## config.mk

```make
export PLATFORM = asap7
export DESIGN_NAME = fifo_umbrales_flat
export DESIGN_NICKNAME = d
export VERILOG_FILES = /design/src/rtl/fifo_umbrales_pkg.sv /design/src/rtl/fifo_umbrales_if.sv /design/src/rtl/fifo_umbrales_memoria_fifo.sv /design/src/rtl/fifo_umbrales.sv /design/src/flat_wrapper.sv
export SDC_FILE = /design/constraint.sdc
export NUM_CORES = 1
export LEC_CHECK = 0
export BUFFER_PORTS_ARGS = -buffer_cell BUFx2_ASAP7_75t_R
export CAP_MARGIN = 40
export CORE_MARGIN = 1
export CORE_UTILIZATION = 30
export CORNER = TC
export CTS_CLUSTER_SIZE = 12
export DETAILED_ROUTE_END_ITERATION = 10
export PLACE_DENSITY_LB_ADDON = 0.08
export SYNTH_ARGS = -nofsm -noshare
export SYNTH_HDL_FRONTEND = slang
export SYNTH_SLANG_ARGS = --single-unit
```

## constraint.sdc

```tcl
# times in ps, capacitances in fF
create_clock -name clk -period 200 [get_ports clk]
set_input_delay 30 -clock clk [delete_from_list [all_inputs] [get_ports clk]]
set_output_delay 30 -clock clk [all_outputs]
set_load 0.5 [all_outputs]
```

## src/rtl/fifo_umbrales_pkg.sv

```systemverilog
// Shared widths, threshold bundle layout and operation decode for the threshold FIFO.
package fifo_umbrales_pkg;

  localparam int unsigned DATA_WIDTH_DEF = 6;
  localparam int unsigned ADDR_WIDTH_DEF = 2;
  localparam int unsigned UMBRAL_WIDTH   = ADDR_WIDTH_DEF;

  // Threshold pair as packed into the FSM umbrales_I bundle.
  typedef struct packed {
    logic [UMBRAL_WIDTH-1:0] umbral_alto;
    logic [UMBRAL_WIDTH-1:0] umbral_bajo;
  } umbrales_t;

  typedef enum logic [1:0] {
    OP_NONE = 2'b00,
    OP_PUSH = 2'b01,
    OP_POP  = 2'b10,
    OP_BOTH = 2'b11
  } fifo_op_e;

  function automatic fifo_op_e op_decode(input logic push, input logic pop);
    return fifo_op_e'({pop, push});
  endfunction

endpackage

```

## src/rtl/fifo_umbrales_if.sv

```systemverilog
// Push/pop, threshold and status bundle of the threshold FIFO.
interface fifo_umbrales_if
  import fifo_umbrales_pkg::*;
#(
  parameter int unsigned DATA_WIDTH = DATA_WIDTH_DEF,
  parameter int unsigned ADDR_WIDTH = ADDR_WIDTH_DEF
);

  logic                  wr_enable;
  logic                  rd_enable;
  logic [DATA_WIDTH-1:0] data_in;
  logic [ADDR_WIDTH-1:0] umbral_alto;
  logic [ADDR_WIDTH-1:0] umbral_bajo;
  logic [DATA_WIDTH-1:0] data_out;
  logic                  valid_out;
  logic                  fifo_full;
  logic                  fifo_empty;
  logic                  almost_full;
  logic                  almost_empty;
  logic                  fifo_error;

  modport master (
    output wr_enable, rd_enable, data_in, umbral_alto, umbral_bajo,
    input  data_out, valid_out, fifo_full, fifo_empty, almost_full, almost_empty, fifo_error
  );

  modport slave (
    input  wr_enable, rd_enable, data_in, umbral_alto, umbral_bajo,
    output data_out, valid_out, fifo_full, fifo_empty, almost_full, almost_empty, fifo_error
  );

endinterface

```

## src/rtl/fifo_umbrales_memoria_fifo.sv

```systemverilog
// Dual-port register array: synchronous write, registered read.
module memoria_fifo
  import fifo_umbrales_pkg::*;
#(
  parameter int unsigned DATA_WIDTH = DATA_WIDTH_DEF,
  parameter int unsigned ADDR_WIDTH = ADDR_WIDTH_DEF
) (
  input  logic                  clk_i,
  input  logic                  rst_i,
  input  logic                  wr_en_i,
  input  logic [ADDR_WIDTH-1:0] wr_addr_i,
  input  logic [DATA_WIDTH-1:0] wr_data_i,
  input  logic                  rd_en_i,
  input  logic [ADDR_WIDTH-1:0] rd_addr_i,
  output logic [DATA_WIDTH-1:0] rd_data_o
);

  localparam int unsigned DEPTH = 2 ** ADDR_WIDTH;

  logic [DATA_WIDTH-1:0] mem_q [DEPTH];
  logic [DATA_WIDTH-1:0] rd_data_q;

  always_ff @(posedge clk_i) begin
    if (wr_en_i) begin
      mem_q[wr_addr_i] <= wr_data_i;
    end
  end

  // Same-edge write and read of one address returns the old word.
  always_ff @(posedge clk_i or posedge rst_i) begin
    if (rst_i) begin
      rd_data_q <= '0;
    end else if (rd_en_i) begin
      rd_data_q <= mem_q[rd_addr_i];
    end
  end

  assign rd_data_o = rd_data_q;

endmodule

```

## src/rtl/fifo_umbrales.sv

```systemverilog
// Synchronous FIFO with almost-full/almost-empty thresholds and a sticky error flag.
module fifo_umbrales
  import fifo_umbrales_pkg::*;
#(
  parameter int unsigned DATA_WIDTH = DATA_WIDTH_DEF,
  parameter int unsigned ADDR_WIDTH = ADDR_WIDTH_DEF
) (
  input  logic            clk,
  input  logic            reset,
  fifo_umbrales_if.slave  bus
);

  localparam int unsigned DEPTH = 2 ** ADDR_WIDTH;

  logic [ADDR_WIDTH:0]   count_q, count_d;
  logic [ADDR_WIDTH-1:0] wr_ptr_q, wr_ptr_d;
  logic [ADDR_WIDTH-1:0] rd_ptr_q, rd_ptr_d;
  logic                  error_q, error_d;
  logic                  valid_q;
  logic                  full, empty;
  logic                  push_ok, pop_ok;

  assign full  = (count_q == (ADDR_WIDTH+1)'(DEPTH));
  assign empty = (count_q == '0);

  assign pop_ok  = bus.rd_enable & ~empty;
  assign push_ok = bus.wr_enable & (~full | pop_ok);

  always_comb begin
    count_d  = count_q;
    wr_ptr_d = wr_ptr_q;
    rd_ptr_d = rd_ptr_q;
    case (op_decode(push_ok, pop_ok))
      OP_PUSH: begin
        count_d  = count_q + 1'b1;
        wr_ptr_d = wr_ptr_q + 1'b1;
      end
      OP_POP: begin
        count_d  = count_q - 1'b1;
        rd_ptr_d = rd_ptr_q + 1'b1;
      end
      OP_BOTH: begin
        wr_ptr_d = wr_ptr_q + 1'b1;
        rd_ptr_d = rd_ptr_q + 1'b1;
      end
      default: ;
    endcase
    // Overflow is a push refused while full; underflow is any pop while empty.
    error_d = error_q
            | (bus.wr_enable & full & ~pop_ok)
            | (bus.rd_enable & empty);
  end

  always_ff @(posedge clk or posedge reset) begin
    if (reset) begin
      count_q  <= '0;
      wr_ptr_q <= '0;
      rd_ptr_q <= '0;
      error_q  <= 1'b0;
      valid_q  <= 1'b0;
    end else begin
      count_q  <= count_d;
      wr_ptr_q <= wr_ptr_d;
      rd_ptr_q <= rd_ptr_d;
      error_q  <= error_d;
      valid_q  <= pop_ok;
    end
  end

  memoria_fifo #(
    .DATA_WIDTH (DATA_WIDTH),
    .ADDR_WIDTH (ADDR_WIDTH)
  ) u_memoria_fifo (
    .clk_i     (clk),
    .rst_i     (reset),
    .wr_en_i   (push_ok),
    .wr_addr_i (wr_ptr_q),
    .wr_data_i (bus.data_in),
    .rd_en_i   (pop_ok),
    .rd_addr_i (rd_ptr_q),
    .rd_data_o (bus.data_out)
  );

  assign bus.valid_out    = valid_q;
  assign bus.fifo_full    = full;
  assign bus.fifo_empty   = empty;
  assign bus.almost_full  = (count_q >= {1'b0, bus.umbral_alto});
  assign bus.almost_empty = (count_q <= {1'b0, bus.umbral_bajo});
  assign bus.fifo_error   = error_q;

endmodule
```

## src/flat_wrapper.sv

```systemverilog
// flat-port wrapper written by rule: the top's interface ports become plain ports
module fifo_umbrales_flat import fifo_umbrales_pkg::*;
#(
  parameter int unsigned DATA_WIDTH = DATA_WIDTH_DEF,
  parameter int unsigned ADDR_WIDTH = ADDR_WIDTH_DEF
)
  (clk, reset, bus_wr_enable, bus_rd_enable, bus_data_in, bus_umbral_alto, bus_umbral_bajo, bus_data_out, bus_valid_out, bus_fifo_full, bus_fifo_empty, bus_almost_full, bus_almost_empty, bus_fifo_error);
  fifo_umbrales_if #(.DATA_WIDTH(DATA_WIDTH), .ADDR_WIDTH(ADDR_WIDTH)) bus_i ();
  input  logic clk;
  input  logic reset;
  input wire logic [$bits(bus_i.wr_enable)-1:0] bus_wr_enable;
  input wire logic [$bits(bus_i.rd_enable)-1:0] bus_rd_enable;
  input wire logic [$bits(bus_i.data_in)-1:0] bus_data_in;
  input wire logic [$bits(bus_i.umbral_alto)-1:0] bus_umbral_alto;
  input wire logic [$bits(bus_i.umbral_bajo)-1:0] bus_umbral_bajo;
  output wire logic [$bits(bus_i.data_out)-1:0] bus_data_out;
  output wire logic [$bits(bus_i.valid_out)-1:0] bus_valid_out;
  output wire logic [$bits(bus_i.fifo_full)-1:0] bus_fifo_full;
  output wire logic [$bits(bus_i.fifo_empty)-1:0] bus_fifo_empty;
  output wire logic [$bits(bus_i.almost_full)-1:0] bus_almost_full;
  output wire logic [$bits(bus_i.almost_empty)-1:0] bus_almost_empty;
  output wire logic [$bits(bus_i.fifo_error)-1:0] bus_fifo_error;
  assign bus_i.wr_enable = bus_wr_enable;
  assign bus_i.rd_enable = bus_rd_enable;
  assign bus_i.data_in = bus_data_in;
  assign bus_i.umbral_alto = bus_umbral_alto;
  assign bus_i.umbral_bajo = bus_umbral_bajo;
  assign bus_data_out = bus_i.data_out;
  assign bus_valid_out = bus_i.valid_out;
  assign bus_fifo_full = bus_i.fifo_full;
  assign bus_fifo_empty = bus_i.fifo_empty;
  assign bus_almost_full = bus_i.almost_full;
  assign bus_almost_empty = bus_i.almost_empty;
  assign bus_fifo_error = bus_i.fifo_error;
  fifo_umbrales #(.DATA_WIDTH(DATA_WIDTH), .ADDR_WIDTH(ADDR_WIDTH)) u_core (.clk(clk), .reset(reset), .bus(bus_i));
endmodule
```

==> summary.md, run 1 <==
| Metric | Value |
|---|---|
| Power density over cell area | 37100 nW/um2 |
| Pin count of the biggest net entering global routing | 26 |
| Overflow left after global routing | 0 |
| Depth of the worst register-to-register path | 7 |
| Classification of the worst-slack hold path | in2async |
| Worst slew margin relative to its limit | 59.7% |
| Multi-input gate area | 14.2 um2 |
| Clock tree from TritonCTS | done |
| I/O pin cnt | 26 |
| Effective utilization at floorplan | 30.4% |
| Overall via count from detail_route | 1995 |
| Storage element area | 12.7 um2 |
| Worst reg-to-reg setup slack | -49 ps |
| Peak supply drop | 10.5 mV |
| Smallest hold slack | -0.561 ps |
| Chain of cells forming the critical path | BUFx3 -> OA211x2 -> AO21x1 -> NAND2x1 -> BUFx3 |
| Kind of capture point of the worst setup path | output port |
| Buffer cell driving the clock tree root | BUFx2 |
| Fill cells | 515 |
| RSZ-0062 raised after global routing | yes |
| Fmax achieved | 3900 MHz |
| Fraction of the yosys area taken by sequential cells | 43.9% |
| Most used cell, CP | BUFx3 |
| Cell Area, Synth | 28.9 um2 |
| Signal arrival time at the worst endpoint | 226 ps |
| Area grow syn2layout | 31.5% |
| Reported leakage power | 31.0 nW |
| Routed M2 length | 271 um |
| Register bit count reported by yosys | 39 |
| Clock input transition at the sequential cells of the worst setup and hold paths | 38 ps |
| Core box area | 95.0 um2 |
| Detailed-router iteration count before antenna repair | 4 |
| Final Worst Setup Slack | -56.4 ps |
| Total track usage | 5.36% |
| Synth unique cells | 29 |
| Via density per instance | 5.56 |
| Min cycle time layout | 256 ps |
| Number of hold violations in the final report | 4 |
| Layout net count | 300 |
| Launch point of the worst reg-to-reg path | u_core.count_q[0] |
| M4 wire len | 24 um |
| Highest Signal Layer | M5 |
| Vias in the first global route | 1863 |
| GP Congestion | 0.513 |
| Remaining design rule violation count | 0 |
| Die width | 11.8 um |
| H-tree lvl count | 2 |
| Slowest-stage cell, CP | DFFASRHQNx1 |
| Transition time of the tightest slew-check pin | 129 ps |
| Inserted Clock Buffers | 5 |
| Post-DR wirelength/cell | 1.61 um |
| Number of warnings printed during yosys synthesis | 1 |
| Placement Setup Slack | -28.4 ps |
| Critical path class | reg2out |
| First DRT Iteration DRCs | 57 |
| Later-pin clock latency in the skew report | 55 ps |
| Post-route antenna net violation count | 0 |
| Largest fanout on the critical path | 3 |
| Global-route wire length before repair | 917 um |
| Final critical-path share of the clock period | 128% |
| Count of mapped cells out of synthesis | 215 |
| Average cell area after synthesis | 0.135 um2 |
| Required time at the worst-slack endpoint | 170 ps |
| Total power after layout | 1.41 mW |
| Maximum clock path buffer count | 2 |
| WL final | 579 um |
| Row count | 36 |
| Max_cap viols | 0 |
| Height of the die | 11.8 um |
| Die area | 140 um2 |
| Capture point of the worst reg-to-reg path | u_core.u_memoria_fifo.mem_q[3][1] |
| Run status | finished, violations left |
| Antenna diodes | 0 |
| Final setup skew | 6.47 ps |
| Final max-slew violation count | 0 |
| Largest stage delay on the critical path | 67 ps |
| HPWL after DPL | 399 um |
| CP startpoint kind | flop |
| Setup-violating endpoint count in the final report | 42 |
| Count of clock tree sinks | 39 |
| Layout cell share with drive strength beyond 1 | 50.5% |
| Buffers added on ports | 25 |
| Failing checks | negative hold slack, negative setup slack |
| M3 wire length | 268 um |
==> cells in the final DEF (no fill, tap or decap), types with 2 or more instances in the layout <==
master       count
BUFx6f          15
BUFx2           33
OA21x2          18
AO21x2          12
TIEHIx1         15
DFFASRHQNx1     15
AND3x1          16
OA211x2         17
XNOR2x2          4
BUFx3           20
NAND2x1         24
INVx2            2
AO21x1           5
AO211x2          2
DFFHQNx1        24
OR3x1           11
INVx1           27
NAND2x2          8
AND2x2           3
AND2x4           2
OR2x2            2
==> logic make-up (layout without fill, tap and decap cells) <==
group,Yosys count,count (layout),share of synthesized area [%]
AOI/OAI and AO/OA,55,56,20.7
xor gates and xnor gates,6,6,3.38
adders and majority gates,1,1,0.454
buffers and inverters,44,101,9.73
DFF,39,39,43.9
other,1,15,0.151
and+or+nand+nor,69,69,21.8
==> registers in the layout, summed over array words and instances (netlist names) <==
| signal | count |
|---|---|
| u_core.rd_ptr_q | 2 |
| u_core.bus.valid_out | 1 |
| u_core.u_memoria_fifo.rd_data_o | 6 |
| u_core.wr_ptr_q | 2 |
| u_core.u_memoria_fifo.mem_q | 24 |
| u_core.count_q | 3 |
| u_core.bus.fifo_error | 1 |
==> per-stage QoR <==
step | cells | TNS, ps | util [%] | area, um2
after floorplan | 229 | -255 | - | 29.8
after global placement | 332 | -738 | 35.9 | 34.1
after detailed placement | 332 | -757 | 35.9 | 34.1
after CTS | 354 | -1404 | 39.1 | 37.2
after global routing | 359 | -1773 | 40.0 | 38.0
final | 359 | -1449 | 40.0 | 38.0
==> final cells by class <==
cell class / count / area share, %
Tie cell: 15 / 1.72
Inverter: 31 / 3.83
Timing Repair Buffer: 62 / 15.5
Multi-Input combinational cell: 132 / 37.2
Sequential cell: 39 / 33.3
Tap cell: 72 / 5.52
Clock buffer: 8 / 2.84
==> cells in the mapped netlist <==
| cell type | count | share of area, % |
|---|---|---|
| INVx2 | 2 | 0.40 |
| XOR2x2 | 1 | 0.55 |
| AND3x1 | 16 | 4.8 |
| NAND2x1 | 29 | 8.8 |
| TIEHIx1 | 1 | 0.15 |
| OA211x2 | 17 | 6.9 |
| MAJx2 | 1 | 0.45 |
| OAI21x1 | 1 | 0.40 |
| NAND2x2 | 3 | 1.5 |
| AND2x2 | 5 | 1.5 |
| BUFx6f | 4 | 2.0 |
| DFFASRHQNx1 | 15 | 20 |
| XNOR2x1 | 1 | 0.60 |
| AO21x1 | 5 | 1.5 |
| AO221x1 | 1 | 0.50 |
| AO21x2 | 12 | 4.2 |
| BUFx3 | 4 | 1.2 |
| AO211x2 | 1 | 0.81 |
| OA21x2 | 18 | 6.4 |
| OR3x1 | 11 | 3.3 |
| BUFx4f | 3 | 1.2 |
| DFFHQNx1 | 24 | 24 |
| NAND3x1 | 1 | 0.55 |
| BUFx2 | 2 | 0.50 |
| OR4x1 | 1 | 0.35 |
| OR2x2 | 2 | 0.60 |
| XNOR2x2 | 4 | 2.2 |
| INVx1 | 29 | 4.4 |
| NOR2x1 | 1 | 0.30 |
==> metal layers <==
| metal | global-route usage [%] | vias to the layer above |
|---|---|---|
| M1 | - | 832 |
| M2 | 13.0 | 1088 |
| M3 | 10.2 | 57 |
| M4 | 1.57 | 18 |
| M5 | 1.60 | 0 |
| M6 | 0 | 0 |
| M7 | 0 | - |
==> report_power, final <==
group / leakage, nW / switching [mW] / internal [mW]
registers: 8.17 / 0.0603 / 0.413
logic: 21.4 / 0.321 / 0.436
clock network: 1.43 / 0.0789 / 0.101
==> worst max-delay path: cells and delay by family, from the launching register on <==
kind	cells	cell delay, ps
simple gates	1	10
flops	1	67
buf+inv	2	42
compound gates	2	55
==> repair_timing <==
| item | CTS | global route |
|---|---|---|
| setup endpoints to repair | 42 | 42 |
| cloned | 1 | 0 |
| setup buffers | 7 | 6 |
| pin swaps | 7 | 8 |
| hold endpoints to repair | 12 | 0 |
| resized for setup | 20 | 9 |
| hold buffers | 6 | 0 |
==> how the worst max path moves through the flow <==
stage,start,endpoint
finish,u_core.count_q[1],bus_almost_full
global route,u_core.count_q[1],bus_almost_full
CTS,u_core.count_q[1],bus_almost_full
detailed placement,u_core.count_q[0],u_core.rd_ptr_q[0]
global placement,u_core.count_q[0],u_core.rd_ptr_q[0]
floorplan,u_core.count_q[2],u_core.u_memoria_fifo.mem_q[3][0]
Power figures use the tool's default switching activity.
==> run 2, diff against run 1 <==
==> constraint.sdc (replaced) <==
# times in ps, capacitances in fF
create_clock -name clk -period 200 [get_ports clk]
set_input_delay 40 -clock clk [delete_from_list [all_inputs] [get_ports clk]]
set_output_delay 40 -clock clk [all_outputs]
set_load 0.5 [all_outputs]
==> run 2 against run 1 <==
Net effect:
- the flow finishes with violations (negative setup slack)
- sequential share of layout area grew 0.96 points
- first-iteration DRC count decreased by 14%
- sequential power about the same
- count of clock-buffer cells in the layout shrank 1
- fmax down 4.3%
- power is 2.3% lower
- largest cell class unchanged
- non-clock buffer count down 5
- clock skew shrank 0.80 ps
- worst hold slack better by 5.5 ps
- wire length grew 4.7%
==> summary.md, run 2 (synthesis results as in run 1) <==
| Metric | Value |
|---|---|
| Run status | finished, violations left |
| Failing checks | negative setup slack |
| Final critical-path share of the clock period | 134% |
| Fill cells | 497 |
| Signal arrival time at the worst endpoint | 228 ps |
| Via density per instance | 5.90 |
| Total track usage | 5.35% |
| Vias in the first global route | 1829 |
| Final setup skew | 5.67 ps |
| Buffer and inverter count on the worst path | 2 |
| CP startpoint kind | flop |
| Power density over cell area | 37300 nW/um2 |
| Number of hold violations in the final report | 0 |
| Classification of the worst-slack hold path | in2reg |
| Total power after layout | 1.38 mW |
| Top library cells by usage in the layout, fill and taps aside | INVx1, BUFx2, BUFx3 |
| Count of clock tree sinks | 39 |
| Layout net count | 295 |
| Height of the die | 11.8 um |
| Transition time of the tightest slew-check pin | 132 ps |
| Die area | 140 um2 |
| Largest stage delay on the critical path | 66 ps |
| Post-route antenna net violation count | 0 |
| Worst slew margin relative to its limit | 58.7% |
| Clock tree from TritonCTS | done |
| I/O pin cnt | 26 |
| Most common cell after layout, fill and taps aside | INVx1 |
| Min cycle time layout | 268 ps |
| Post-DR wirelength/cell | 1.71 um |
| Global-route wire length before repair | 917 um |
| Overflow left after global routing | 0 |
| Final Worst Setup Slack | -67.9 ps |
| Core box area | 95.0 um2 |
| Pin count of the biggest net entering global routing | 26 |
| Largest delay share family, worst path | flip-flops |
| WL final | 606 um |
| GP Congestion | 0.525 |
| RSZ-0062 raised after global routing | yes |
| Buffer cell driving the clock tree root | BUFx2 |
| Overall via count from detail_route | 2089 |
| Later-pin clock latency in the skew report | 55 ps |
| Flip-flop count of the largest register, all copies and words added | 24 |
| Finished Core Util | 38.9% |
| Clock input transition at the sequential cells of the worst setup and hold paths | 40 ps |
| Detailed-router iteration count before antenna repair | 3 |
| Peak supply drop | 10.4 mV |
| Critical path class | reg2out |
| Row count | 36 |
| Layout cell share with drive strength beyond 1 | 48.9% |
| Max_cap viols | 0 |
| Inserted Clock Buffers | 5 |
| Required time at the worst-slack endpoint | 160 ps |
| Largest fanout on the critical path | 6 |
| Final max-slew violation count | 0 |
| Hold Buf Count CTS | 0 |
| Buffers added on ports | 25 |
| Die width | 11.8 um |
| Slowest-stage cell, CP | DFFASRHQNx1 |
| Antenna diodes | 0 |
| Setup-violating endpoint count in the final report | 39 |
| Maximum clock path buffer count | 2 |
| First DRT Iteration DRCs | 49 |
| Reported leakage power | 29.3 nW |
| Area grow syn2layout | 27.8% |
| Kind of capture point of the worst setup path | output port |
| Reg with most FFs | u_core.u_memoria_fifo.mem_q |
| Fmax achieved | 3730 MHz |
| H-tree lvl count | 2 |
| HPWL after DPL | 398 um |
| Remaining design rule violation count | 0 |
| Effective utilization at floorplan | 30.4% |
| Chain of cells forming the critical path | BUFx6f -> OA211x2 -> AO21x1 -> NAND2x1 -> BUFx3 |
run 2: through the flow:
| step | hold WS [ps] | setup TNS, ps | cells | setup WS [ps] | instance area (um2) |
|---|---|---|---|---|---|
| after floorplan | 49.5 | -255 | 229 | -17.6 | 29.8 |
| after global placement | 66.7 | -256 | 332 | -12.2 | 34.1 |
| after detailed placement | 66.1 | -281 | 332 | -14.1 | 34.1 |
| after CTS | 4.30 | -893 | 344 | -72.5 | 35.8 |
| after global routing | 1.02 | -1587 | 354 | -78.7 | 37.0 |
| final | 4.94 | -1327 | 354 | -67.9 | 37.0 |
run 2: final cells by class:
| class | count | area, um2 | share of cell area [%] |
|---|---|---|---|
| multi-input combinational | 132 | 14.1 | 38.1 |
| sequential | 39 | 12.7 | 34.3 |
| timing repair buffer | 57 | 5.10 | 13.8 |
| tap | 72 | 2.10 | 5.68 |
| inverter | 31 | 1.40 | 3.79 |
| clock buffer | 7 | 0.875 | 2.37 |
| tie | 15 | 0.656 | 1.77 |
| clock inverter | 1 | 0.0729 | 0.197 |
run 2: what timing repair did:
action,in CTS,in global routing
endpoints found under the setup margin,36,45
pin swaps,4,6
resized for setup,6,8
setup buffers,3,9
gates cloned,1,1
run 2: where the power goes:
group	leakage, nW	switching (mW)	internal [mW]
Sequential	8.17	0.0583	0.413
Clock	1.20	0.0806	0.0819
Combinational	19.9	0.319	0.425
run 2: path summary, 6_finish.rpt:
check,start,endpoint,slack [ps],cells past startpoint
setup reg to reg,u_core.count_q[1],u_core.u_memoria_fifo.mem_q[3][0],-47,7
hold / removal,bus_data_in[3],u_core.u_memoria_fifo.mem_q[0][3],5,2
hold reg to reg,u_core.u_memoria_fifo.mem_q[0][0],u_core.u_memoria_fifo.mem_q[0][0],64,2
min in group asynchronous,reset,u_core.count_q[1],10,2
max in group asynchronous,reset,u_core.rd_ptr_q[0],162,2
setup / recovery,u_core.count_q[1],bus_almost_full,-68,5
run 2: metal layers:
metal | vias to the layer above | track usage [%] | wire length (um)
M7 | - | 0 | 0
M6 | 0 | 0 | 0
M5 | 0 | 1.60 | 17
M4 | 19 | 1.72 | 31
M3 | 83 | 9.69 | 274
M2 | 1164 | 13.3 | 282
M1 | 823 | - | -
run 2: worst reg2reg max path: stages, from the launching register on:
cell	delay, ps
DFFASRHQNx1	65
BUFx6f	23
BUFx3	18
BUFx4f	17
NAND2x2	9
OA211x2	48
NAND2x2	31
AO21x2	27
